$ cat src/rtl/otter_intr_ctrl.sv
// Fixed-priority interrupt scheduler for the OTTER multicycle CU: edge-latched pending bits,
// enable mask, single INTR line held until INT_TAKEN, blocked until MRET. Option: OTTER_INTR_SYNC_EN.
module otter_intr_ctrl #(
  parameter int NSRC = 4,
  localparam int CW = $clog2(NSRC)
) (
  input  logic            CLK,
  input  logic            RST,
  input  logic [NSRC-1:0] IRQ,
  input  logic            MIE,
  input  logic            MASK_WE,
  input  logic [NSRC-1:0] MASK_WD,
  input  logic            INT_TAKEN,
  input  logic            MRET,
  output logic            INTR,
  output logic [CW-1:0]   CAUSE,
  output logic            IN_SVC,
  output logic [NSRC-1:0] PEND
);

  localparam logic [1:0] ST_IDLE = 2'd0;
  localparam logic [1:0] ST_REQ  = 2'd1;
  localparam logic [1:0] ST_SVC  = 2'd2;

  logic [1:0]      state_q, state_d;
  logic [NSRC-1:0] pend_q, pend_d;
  logic [NSRC-1:0] mask_q, mask_d;
  logic [NSRC-1:0] irq_q, irq_s, rise, elig, clr;
  logic [CW-1:0]   cause_q, cause_d, winner;

`ifdef OTTER_INTR_SYNC_EN
  logic [NSRC-1:0] sync1_q, sync2_q;

  always_ff @(posedge CLK) begin
    if (RST) begin
      sync1_q <= '0;
      sync2_q <= '0;
    end else begin
      sync1_q <= IRQ;
      sync2_q <= sync1_q;
    end
  end

  assign irq_s = sync2_q;
`else
  assign irq_s = IRQ;
`endif

  assign rise = irq_s & ~irq_q;
  assign elig = pend_q & mask_q;

  // Scan downward so the lowest eligible index is the last (winning) assignment.
  always_comb begin
    winner = '0;
    for (int unsigned i = NSRC; i > 0; i--) begin
      if (elig[i-1]) winner = CW'(i - 1);
    end
  end

  always_comb begin
    state_d = state_q;
    cause_d = cause_q;
    clr     = '0;
    unique case (state_q)
      ST_IDLE: begin
        if (MIE && (elig != '0)) begin
          state_d = ST_REQ;
          cause_d = winner;
        end
      end
      ST_REQ: begin
        if (INT_TAKEN) begin
          state_d      = ST_SVC;
          clr[cause_q] = 1'b1;
        end else if (!MIE || !mask_q[cause_q]) begin
          state_d = ST_IDLE;
        end
      end
      ST_SVC: begin
        if (MRET) state_d = ST_IDLE;
      end
      default: state_d = ST_IDLE;
    endcase
  end

  // A new edge on the bit being taken must survive the clear.
  assign pend_d = (pend_q & ~clr) | rise;
  assign mask_d = MASK_WE ? MASK_WD : mask_q;

  always_ff @(posedge CLK) begin
    if (RST) begin
      state_q <= ST_IDLE;
      pend_q  <= '0;
      mask_q  <= '0;
      irq_q   <= '0;
      cause_q <= '0;
    end else begin
      state_q <= state_d;
      pend_q  <= pend_d;
      mask_q  <= mask_d;
      irq_q   <= irq_s;
      cause_q <= cause_d;
    end
  end

  assign INTR   = (state_q == ST_REQ);
  assign IN_SVC = (state_q == ST_SVC);
  assign CAUSE  = cause_q;
  assign PEND   = pend_q;

endmodule

$ cat config.mk
export PLATFORM = ihp-sg13g2
export DESIGN_NAME = otter_intr_ctrl
export DESIGN_NICKNAME = d
export VERILOG_FILES = /design/src/rtl/otter_intr_ctrl.sv
export SDC_FILE = /design/constraint.sdc
export NUM_CORES = 1
export LEC_CHECK = 0
export BUFFER_PORTS_ARGS = -buffer_cell sg13g2_buf_4
export CORE_MARGIN = 35
export CORE_UTILIZATION = 35
export DETAILED_ROUTE_END_ITERATION = 10
export PLACE_DENSITY_LB_ADDON = 0.1
export SYNTH_ARGS = -nofsm -noshare
export SYNTH_HDL_FRONTEND = slang
export SYNTH_SLANG_ARGS = --single-unit
$ cat constraint.sdc
create_clock -name CLK -period 1.5 [get_ports CLK]
set_input_delay 0.075 -clock CLK [delete_from_list [all_inputs] [get_ports CLK]]
set_output_delay 0.075 -clock CLK [all_outputs]
set_load 0.01 [all_outputs]
# Word-level counts from Yosys, hierarchy flattened
# Cells that the tools add are included.
[classes]
reduce_logical = 9
n_bitwise = 6
n_eq_ne = 5
n_lt_le_gt_ge = 2
n_mux = 15
[ops]
columns = ["operator", "n"]
rows = [
  ["$mux 2", 8],
  ["$and 4x4->4", 3],
  ["$mux 4", 2],
  ["$not 4->4", 2],
  ["$pmux 2 s3", 1],
  ["$ne 2x2->1 const B", 2],
  ["$or 4x4->4", 1],
  ["$reduce_bool 4->1", 1],
  ["$lt 2x3->1 const B", 1],
  ["$ne 3x2->1 const B", 1],
  ["$reduce_and 3->1", 1],
  ["$bmux 1 s2", 1],
  ["$demux 1 s2", 1],
  ["$eq 2x1->1 const B", 1],
  ["$eq 2x2->1 const B", 1],
  ["$ge 2x1->1 const B", 1],
  ["$logic_and 1x1->1", 2],
  ["$logic_not 1->1", 2],
  ["$logic_not 2->1", 1],
  ["$mux 1", 2],
  ["$reduce_and 2->1", 1],
  ["$logic_or 1x1->1", 1],
]
[word_totals]
out_inout_bits = 8
register_bits = 16

# Longest topological paths before layout
# Gate-level depths: netlist of run 1.
[depth]
ltp_word = 9
ltp_mapped = 4
depth_no_buf = 4

# Worst setup path before layout of run 1
# No wires, ideal clock.
[synth_timing]
kind = "reg2reg"
start = "register state_q[0]"
end = "register pend_q[2], in the netlist PEND[2]"
setup_slack_ps = 737
t_arrival_ps = 637
required_ps = 1374
n_path_buf = 0
stages_incl_launch_ff = 5
path_cell_list = "dfrbpq_1 > nor2b_2 > nand3_1 > o21ai_1 > a21oi_1"
[synth_between]
elab_chain_cells = 5
[synth_rtl]
columns = ["element", "line", "source"]
rows = [
  ["from (decl)", "25", "logic [1:0] state_q, state_d;"],
  ["from (signal assigned)", "98", "state_q <= state_d;"],
  ["$eq 2x1->1", "-", ""],
  ["net INTR", "15", "output logic INTR,"],
  ["$mux 4", "64", "unique case (state_q)"],
  ["$not 4->4", "87", "assign pend_d = (pend_q & ~clr) | rise;"],
  ["$and 4x4->4", "87", ""],
  ["$or 4x4->4", "87", ""],
  ["to (signal assigned)", "99", "pend_q <= pend_d;"],
  ["to (decl)", "26", "logic [NSRC-1:0] pend_q, pend_d;"],
]
# The timed path passes the listed nets, and every way through them passes these cells.
# A chain may end at the register's enable or synchronous reset.

# Worst setup path in the final report of run 1
[layout_timing]
start = "register state_q[0]"
end = "register pend_q[3], in the netlist PEND[3]"
[layout_between]
elab_chain_cells = 5
[layout_rtl]
columns = ["element", "line"]
rows = [
  ["$eq 2x1->1", "64"],
  ["$mux 4", "64"],
  ["$not 4->4", "87"],
  ["$and 4x4->4", "87"],
  ["$or 4x4->4", "87"],
]
# Every way passes these cells.

==> flow_summary.ini, run 1 <==
[status]
outcome = finished, final reports clean

[pwr]
vdd_drop_max_uv = 4603
power.density_mw_per_mm2 = 462.8
leakagePower_nw = 112.9

[worst_setup_path]
crit_type = flop to flop
max_stage_delay_ns = 0.21
crit_fanout = 6
critPathLaunchType = flop
arrival_ns = 0.91
crit_buf_inv = 0
cp-end-kind = flop
path_cells = nor2b_2 -> nand3_1 -> o21ai_1 -> a21oi_1
crit_slowest_cell = dfrbpq_1
critPathRequiredTime_ns = 1.56
critPathTopFamily = simple AND/OR/NAND/NOR gates

[min_path]
hp-class = primary input to flop

[cts]
clkSinkCount = 16
cts-root-buf = buf_2
cts.clk_slew.worst_paths_ns = 0.05
cts_hold_buf = 0
cts_resized = 0
clk_latency_ns = 0.18
cts_buffers = 5
ctsLongestPathBuffers = 2
cts_tree = built
htreeDepth = 2
postCtsSetupBuffers = 0

[grt]
grt_pass1_wl_mm = 4.262
grt_max_degree = 9
grt_antenna_before_repair = 0
grt_pass1_vias = 579
overflow = 0
grt_use_total_pct = 2.356

[synthesis]
syn_area_mm2 = 0.001346
yosysSeqAreaShare_pct = 58.23
yosys.cell_count.top_type = dfrbpq_1
synth_seq_cells = 16
synthTopCellsByCount = 16 x dfrbpq_1, 9 x nand2_1, 7 x a21oi_1, 7 x nand2b_1, 6 x inv_1
synth_cell_types = 19
synth_cells = 76
synth_ff_type = dfrbpq_1
synth_top_area_share_pct = 58.23
synth.area.top_cells = dfrbpq_1 58%, nand2_1 4.9%, a21oi_1 4.7%
yosysWarnings = 1
yosysTopAreaCell = dfrbpq_1
syn_area_per_cell_um2 = 17.71

[detailed_routing]
finalWirelength_mm = 2.796
via_per_inst = 5.000
drc_errors = 0
ant_nets = 0
first_pass_iters = 3
wl_per_cell_um = 23.90
num_vias = 585
drtIter0Drc = 23

[job]
timing.max_cap.violations = 0

[final_layout]
fin_cells = 117
diodes = 0
layout.nets = 133
fin_util_pct = 51.42
drive_gt1_share_pct = 23.93
areaGrowthSynthToFinish_pct = 34.10

[die]
dieHeight_um = 132.0
start_util_pct = 38.35
taps = 0
core_area_mm2 = 0.003511
die_w_um = 132.0
ioPinCount = 22
die_area_mm2 = 0.01743
num_rows = 15

[timing]
max_freq_mhz = 1175
fin_tns_setup_ns = 0
period_share_pct = 56.75
rsz0062_at_grt = false
hold_violations = 0
worst_slew_pin_slew_ns = 0.1586
max_slew_margin_pct = 93.67
fanout_violations = 0
fin_crit_ns = 0.8512
final.setup_skew_ns = 0.003568
setup_violations = 0
slew_viol_final = 0

[place]
io_buffer_count = 21
dp.cells = 112
gp_congestion = 0.4664
hpwl_mm = 2.330
==> report_power, final <==
group          switching, mW  total (mW)  internal (mW)
clock network         0.0896       0.156         0.0658
registers             0.0103       0.608          0.598
logic                 0.0306      0.0719         0.0413
total                  0.131       0.835          0.705
==> final cells by class <==
cell class                      count  area, um2
Fill cell                         217       1706
Sequential cell                    16      783.8
Multi-Input combinational cell     51      508.0
Timing Repair Buffer               23      319.3
Tie cell                           16      116.1
Clock buffer                        5      45.36
Inverter                            6      32.66
==> worst reg2reg max path: cells and delay by family (launching register included) <==
| kind | cells | stage delay (ns) |
|---|---|---|
| AOI/OAI and AO/OA | 2 | 0.21 |
| DFF | 1 | 0.21 |
| and+or+nand+nor | 2 | 0.32 |
==> registers in the layout, indices dropped and copies added, names as in the netlist <==
name     count
CAUSE        2
PEND         4
irq_q        4
mask_q       4
state_q      2
==> placed cells by master (no fill, tap or decap), types with 2 or more instances in the layout <==
cell,instances
nand2b_1,7
a22oi_1,3
buf_1,2
dfrbpq_1,16
nand3_1,4
buf_4,21
a21oi_1,7
nor2_1,3
tiehi,16
nor2b_1,5
buf_2,5
inv_1,6
o21ai_1,5
a221oi_1,2
nand2_1,9
==> metal layers <==
layer,GRT usage [%],wire [um],up-vias
Metal1,-,-,339
Metal2,6.301,1698,240
Metal3,3.423,1065,6
Metal4,0,32,0
Metal5,0,0,-
==> path summary, 6_finish.rpt <==
path	from	to	slack (ns)	cells after the start
max	state_q[0]	PEND[3]	0.65	4
min	RST	PEND[2]	0.03	2
max reg2reg	state_q[0]	PEND[3]	0.65	4
min reg2reg	irq_q[2]	PEND[2]	0.31	2
==> cell families after synthesis <==
logic type / count (synthesis) / synth area share (%)
AOI/OAI and AO/OA: 17 / 12.66
buffers and inverters: 8 / 3.504
DFF: 16 / 58.23
muxes: 2 / 4.178
other: 1 / 0.5391
and+or+nand+nor: 32 / 20.89
==> stage by stage <==
step | power, mW | instance area (um2) | hold WS [ns] | worst slack (ns)
after floorplan | 0.6460 | 1455 | 0.1651 | 0.7366
after global placement | 0.6872 | 1760 | 0.2197 | 0.6615
after detailed placement | 0.6890 | 1760 | 0.2215 | 0.6472
after CTS | 0.8480 | 1805 | 0.02190 | 0.6258
after global routing | 0.8726 | 1805 | 0.01263 | 0.5457
final | 0.8355 | 1805 | 0.03038 | 0.6488
No activity file was read; power rests on OpenSTA's default activity.
==> run 2: changes to the inputs <==
ABC_AREA = 1   (was not set)
clock period = 0.8 ns   (was 1.5 ns; I/O delays follow)
==> run 2 against run 1 <==
  * Clock skew down 0.00074 ns
  * First-iteration DRC count decreased by 13%
  * Clock power up 95%
  * Worst hold slack lost 0.021 ns
  * Power is 100% higher
  * Synthesized cell count grew 17%
  * Core utilization increased by 2.2 points
  * Maximum frequency grew 13%
  * Global-route usage rose by 0.19 points
  * Non-clock buffer count is 16 higher
  * Sequential share of layout area down 5.3 points
  * Clock-buffer cell count stayed put
  * Highest routed layer unchanged
==> flow_summary.ini, run 2 <==
[synthesis]
synth_top_area_share_pct = 54.82
yosysSeqAreaShare_pct = 54.82
synth_cell_types = 16
syn_area_per_cell_um2 = 16.06
synth_cells = 89
synth_seq_cells = 16
yosysWarnings = 1
synth.area.top_cells = dfrbpq_1 55%, nand2_1 8.1%, o21ai_1 6.3%
yosysTopAreaCell = dfrbpq_1
synth_ff_type = dfrbpq_1
syn_area_mm2 = 0.001430
synthTopCellsByCount = 16 x dfrbpq_1, 16 x nand2_1, 10 x o21ai_1, 7 x a21oi_1, 7 x inv_1

[cts]
clk_latency_ns = 0.19
ctsLongestPathBuffers = 2
clkSinkCount = 16
cts-root-buf = buf_2
cts_tree = built
htreeDepth = 2
cts.clk_slew.worst_paths_ns = 0.05
cts_buffers = 5

[detailed_routing]
drc_errors = 0
via_per_inst = 4.939
finalWirelength_mm = 3.237
ant_nets = 0
num_vias = 731
first_pass_iters = 4
drtIter0Drc = 20
wl_per_cell_um = 21.87

[die]
ioPinCount = 22
dieHeight_um = 133.9
num_rows = 16
core_area_mm2 = 0.003861
start_util_pct = 37.03
taps = 0
die_area_mm2 = 0.01793
die_w_um = 133.9

[worst_setup_path]
critPathLaunchType = flop
cp-end-kind = flop
max_stage_delay_ns = 0.20
worstSetupStartpoint = state_q[0]
crit_type = flop to flop
r2r_start = state_q[0]
crit_slowest_cell = dfrbpq_2
ff2ff_path_depth = 5
critPathRequiredTime_ns = 0.87
crit_fanout = 5
r2r-end = PEND[0]
crit_buf_inv = 1
arrival_ns = 0.83
r2r_slack_ns = 0.05
critPathTopFamily = simple AND/OR/NAND/NOR gates
path_cells = nor2b_2 -> and2_2 -> inv_4 -> nor3_2 -> o21ai_1

[timing]
worst_slew_pin_slew_ns = 0.1685
setup_violations = 0
period_share_pct = 94.17
fin_crit_ns = 0.7534
max_slew_margin_pct = 93.28
final.setup_skew_ns = 0.002830
max_freq_mhz = 1327
fanout_violations = 0
rsz0062_at_grt = true
hold_violations = 0
slew_viol_final = 0

[pwr]
p_comb_share_pct = 13.6
swShare_pct = 18.26
p_total_mw = 1.699
p_seq_share_pct = 68.5
p_clk_share_pct = 17.9
power.density_mw_per_mm2 = 820.9
p_int_mw = 1.389
leakagePower_nw = 120.5
switchingPower_mw = 0.3103
vdd_drop_max_uv = 8116

[min_path]
hp-start = MASK_WD[0]
holdPathStages = 3
hp-class = primary input to flop
min_to = mask_q[0]

[place]
gp_congestion = 0.5197
hpwl_mm = 2.654
io_buffer_count = 21
dpl-instance-area_mm2 = 0.001940

[grt]
grt_pass1_wl_mm = 4.716
grt_max_degree = 9
grt_use_total_pct = 2.543
grt_antenna_before_repair = 0
grt_pass1_vias = 744
overflow = 0

[job]
timing.max_cap.violations = 0

[final_layout]
layout.nets = 164
final_area_mm2 = 0.002070
diodes = 0
final_cell_mix = 21 x buf_4, 16 x tiehi, 14 x nand2_1
final_common_cell = buf_4
drive_gt1_share_pct = 30.41
areaGrowthSynthToFinish_pct = 44.80

[status]
outcome = finished, final reports clean
[run 2: final cells by class]
cell class / instances / area [um2]
inverter: 9 / 56.25
sequential: 16 / 789.3
timing repair buffer: 39 / 473.6
multi-input combinational: 63 / 589.7
tie: 16 / 116.1
clock buffer: 5 / 45.36
fill: 242 / 1791
[run 2: worst min-delay path, delay by kind of cell]
family / cells / cell delay [ns]
compound gates: 1 / 0.05
buf+inv: 2 / 0.09
[run 2: metrics by stage]
stage,hold slack (ns),instances,TNS (ns),utilization (%),worst slack [ns]
after floorplan,0.09272,104,0,-,0.07339
after global placement,0.2076,138,0,50.24,0.07084
after detailed placement,0.2123,138,0,50.24,0.04166
after CTS,0.004193,143,0,51.41,0.01898
after global routing,0.0002688,148,-0.004661,53.62,-0.004661
final,0.009866,148,0,53.62,0.04660
[run 2: how the worst max path moves through the flow]
stage / to / cells past startpoint / slack [ns]
6_report: PEND[0] / 5 / 0.05
5_1_grt: PEND[0] / 5 / -0.005
4_1_cts: PEND[0] / 5 / 0.02
3_5_place_dp: PEND[0] / 5 / 0.04
3_3_place_gp: CAUSE[0] / 8 / 0.07
2_1_floorplan: state_q[0] / 5 / 0.07
[run 2: power by group through the flow]
| stage | registers (mW) | logic (mW) | clock network (mW) |
|---|---|---|---|
| 6_report | 1.16 | 0.231 | 0.304 |
| 5_1_grt | 1.17 | 0.255 | 0.347 |
| 4_1_cts | 1.16 | 0.221 | 0.318 |
| 3_5_place_dp | 1.17 | 0.219 | 0 |
| 3_3_place_gp | 1.17 | 0.216 | 0 |
| 2_1_floorplan | 1.18 | 0.0827 | 0 |
[run 2: cells by family after synthesis]
group                  after synthesis  synth area share (%)
flip-flops                          16                 54.82
AND/OR/NAND/NOR                     46                 29.95
other                                1                0.5076
AO/OA/AOI/OAI                       17                 10.79
buffers and inverters                9                 3.934
[run 2: per-layer routing]
metal / share of wire [%] / track usage (%) / vias to the layer above / wire length (um)
Metal1: - / - / 405 / -
Metal3: 46 / 4.372 / 9 / 1478
Metal2: 53 / 5.958 / 317 / 1709
Metal5: 0 / 0 / - / 0
Metal4: 1.5 / 0 / 0 / 49
[run 2: what timing repair did]
| action | CTS | global route |
|---|---|---|
| gates resized for setup | 0 | 5 |
| endpoints found under the hold margin | 0 | 3 |
| setup buffers | 0 | 1 |
| endpoints found under the setup margin | 0 | 3 |
| hold buffers | 0 | 4 |
==> run 3: changes to the inputs <==
CORE_MARGIN = 22   (was 35)
==> run 3 against run 2 <==
  * Final cell count down 0.68%
  * Sequential cell count unchanged
  * Die area down 35%
  * Cell area down 1.1%
  * Maximum frequency down 1.7%
  * Wire length down 7.5%
  * Clock skew down 0.0015 ns
  * Combinational power down 3%
  * Register-to-register slack about the same
  * Power down 0.89%
  * Critical endpoint is now CAUSE[0]
  * Largest cell class unchanged
  * Largest power group unchanged
==> flow_summary.ini, run 3 (synthesized netlist as in run 2, its figures left out) <==
[timing]
period_share_pct = 95.84
hold_violations = 0
max_freq_mhz = 1304
worst_slew_pin_slew_ns = 0.1522
setup_violations = 0
fin_tns_setup_ns = 0
final.setup_skew_ns = 0.001334
fanout_violations = 0
max_slew_margin_pct = 93.93
fin_crit_ns = 0.7668
rsz0062_at_grt = true
slew_viol_final = 0

[die]
ioPinCount = 22
die_w_um = 107.9
dieHeight_um = 107.9
die_area_mm2 = 0.01165
taps = 0
start_util_pct = 37.31
num_rows = 16
core_area_mm2 = 0.003832

[worst_setup_path]
max_stage_delay_ns = 0.21
arrival_ns = 0.83
path_cells = nand2_2 -> nand2_1 -> nand2_2 -> nand2_2 -> nand2_2 -> nand2_1 -> nand2_1 -> nor2b_1
critPathTopFamily = simple AND/OR/NAND/NOR gates
crit_type = flop to flop
critPathLaunchType = flop
crit_slowest_cell = dfrbpq_1
ff2ff_path_depth = 8
cp_common_cell = nand2_2
cp.depth = 8
cp-end-kind = flop
crit_fanout = 3
critPathRequiredTime_ns = 0.86
crit_buf_inv = 0

[detailed_routing]
via_per_inst = 4.735
finalWirelength_mm = 2.994
ant_nets = 0
num_vias = 696
drc_errors = 0
drtIter0Drc = 21
first_pass_iters = 4
wl_per_cell_um = 20.37

[pwr]
p_clk_share_pct = 17.5
leakagePower_nw = 122.4
vdd_drop_max_uv = 4349
p_int_mw = 1.386
p_comb_share_pct = 13.3
power.density_mw_per_mm2 = 822.2
switchingPower_mw = 0.2986
swShare_pct = 17.73
p_seq_share_pct = 69.2

[cts]
clkSinkCount = 16
htreeDepth = 2
cts.clk_slew.worst_paths_ns = 0.05
clk_latency_ns = 0.18
cts_buffers = 5
cts_tree = built
cts-root-buf = buf_2
ctsLongestPathBuffers = 2

[grt]
grt_pass1_wl_mm = 4.528
overflow = 0
grt_pass1_vias = 766
grt_antenna_before_repair = 0
grt_use_total_pct = 3.923
grt_max_degree = 9

[final_layout]
final_cell_mix = 21 x buf_4, 16 x tiehi, 15 x nand2_1
layout.nets = 163
diodes = 0
multi_input_area_um2 = 586.1
fin_util_pct = 53.46
areaGrowthSynthToFinish_pct = 43.27
register_area_um2 = 789.3
drive_gt1_share_pct = 29.25
fillCellCount = 223
final_common_cell = buf_4

[status]
outcome = finished, final reports clean

[min_path]
hp-class = primary input to flop
holdPathStages = 2

[place]
gp_congestion = 0.4898
io_buffer_count = 21
hpwl_mm = 2.425

[job]
timing.max_cap.violations = 0
[run 3: routing by layer]
metal	track usage (%)	up-vias	wire length (um)
Metal2	10.53	284	1719
Metal5	0	-	0
Metal1	-	402	-
Metal4	0	0	49
Metal3	5.793	10	1225
[run 3: through the flow]
step / hold slack [ns] / worst slack [ns] / total power, mW / instances / cell area, um2
6_report: 0.01546 / 0.03325 / 1.684 / 147 / 2048
5_1_grt: 0.0006392 / -0.02831 / 1.761 / 147 / 2048
4_1_cts: 0.01136 / 0.003963 / 1.686 / 143 / 1983
3_5_place_dp: 0.2115 / 0.01902 / 1.391 / 138 / 1938
3_3_place_gp: 0.2078 / 0.06371 / 1.386 / 138 / 1938
2_1_floorplan: 0.09272 / 0.07339 / 1.264 / 104 / 1539
[run 3: layout make-up]
cell class / instances / area share (%)
clock buffers: 5 / 2.214
flip-flops and latches: 16 / 38.53
multi-input cells: 63 / 28.61
inverters: 9 / 2.746
tie cells: 16 / 5.669
repair buffers: 38 / 22.23
[run 3: worst register-to-register path, stage delays in order, from the launching register on]
cell and delay [ns]:
dfrbpq_1 0.21, nand2_2 0.06, nand2_1 0.05, nand2_2 0.06
nand2_2 0.04, nand2_2 0.06, nand2_1 0.04, nand2_1 0.05
nor2b_1 0.07
[run 3: path summary, 6_finish.rpt]
path                               start    endpoint  slack (ns)
worst max-delay path             PEND[0]    CAUSE[0]        0.03
worst min-delay path                 RST  state_q[1]        0.02
worst max register to register   PEND[0]    CAUSE[0]        0.03
worst min register to register  irq_q[2]     PEND[2]        0.31
[run 3: power groups by stage]
stage / clock network (mW) / registers (mW) / logic (mW)
5_1_grt: 0.343 / 1.17 / 0.250
6_report: 0.295 / 1.17 / 0.223
3_5_place_dp: 0 / 1.18 / 0.214
4_1_cts: 0.309 / 1.16 / 0.215
2_1_floorplan: 0 / 1.18 / 0.0827
3_3_place_gp: 0 / 1.18 / 0.210
[run 3: timing repair]
action,in CTS,in global routing
resized for setup,0,4
hold endpoints to repair,0,3
setup buffers,0,1
endpoints found under the setup margin,0,6
hold buffers,0,3
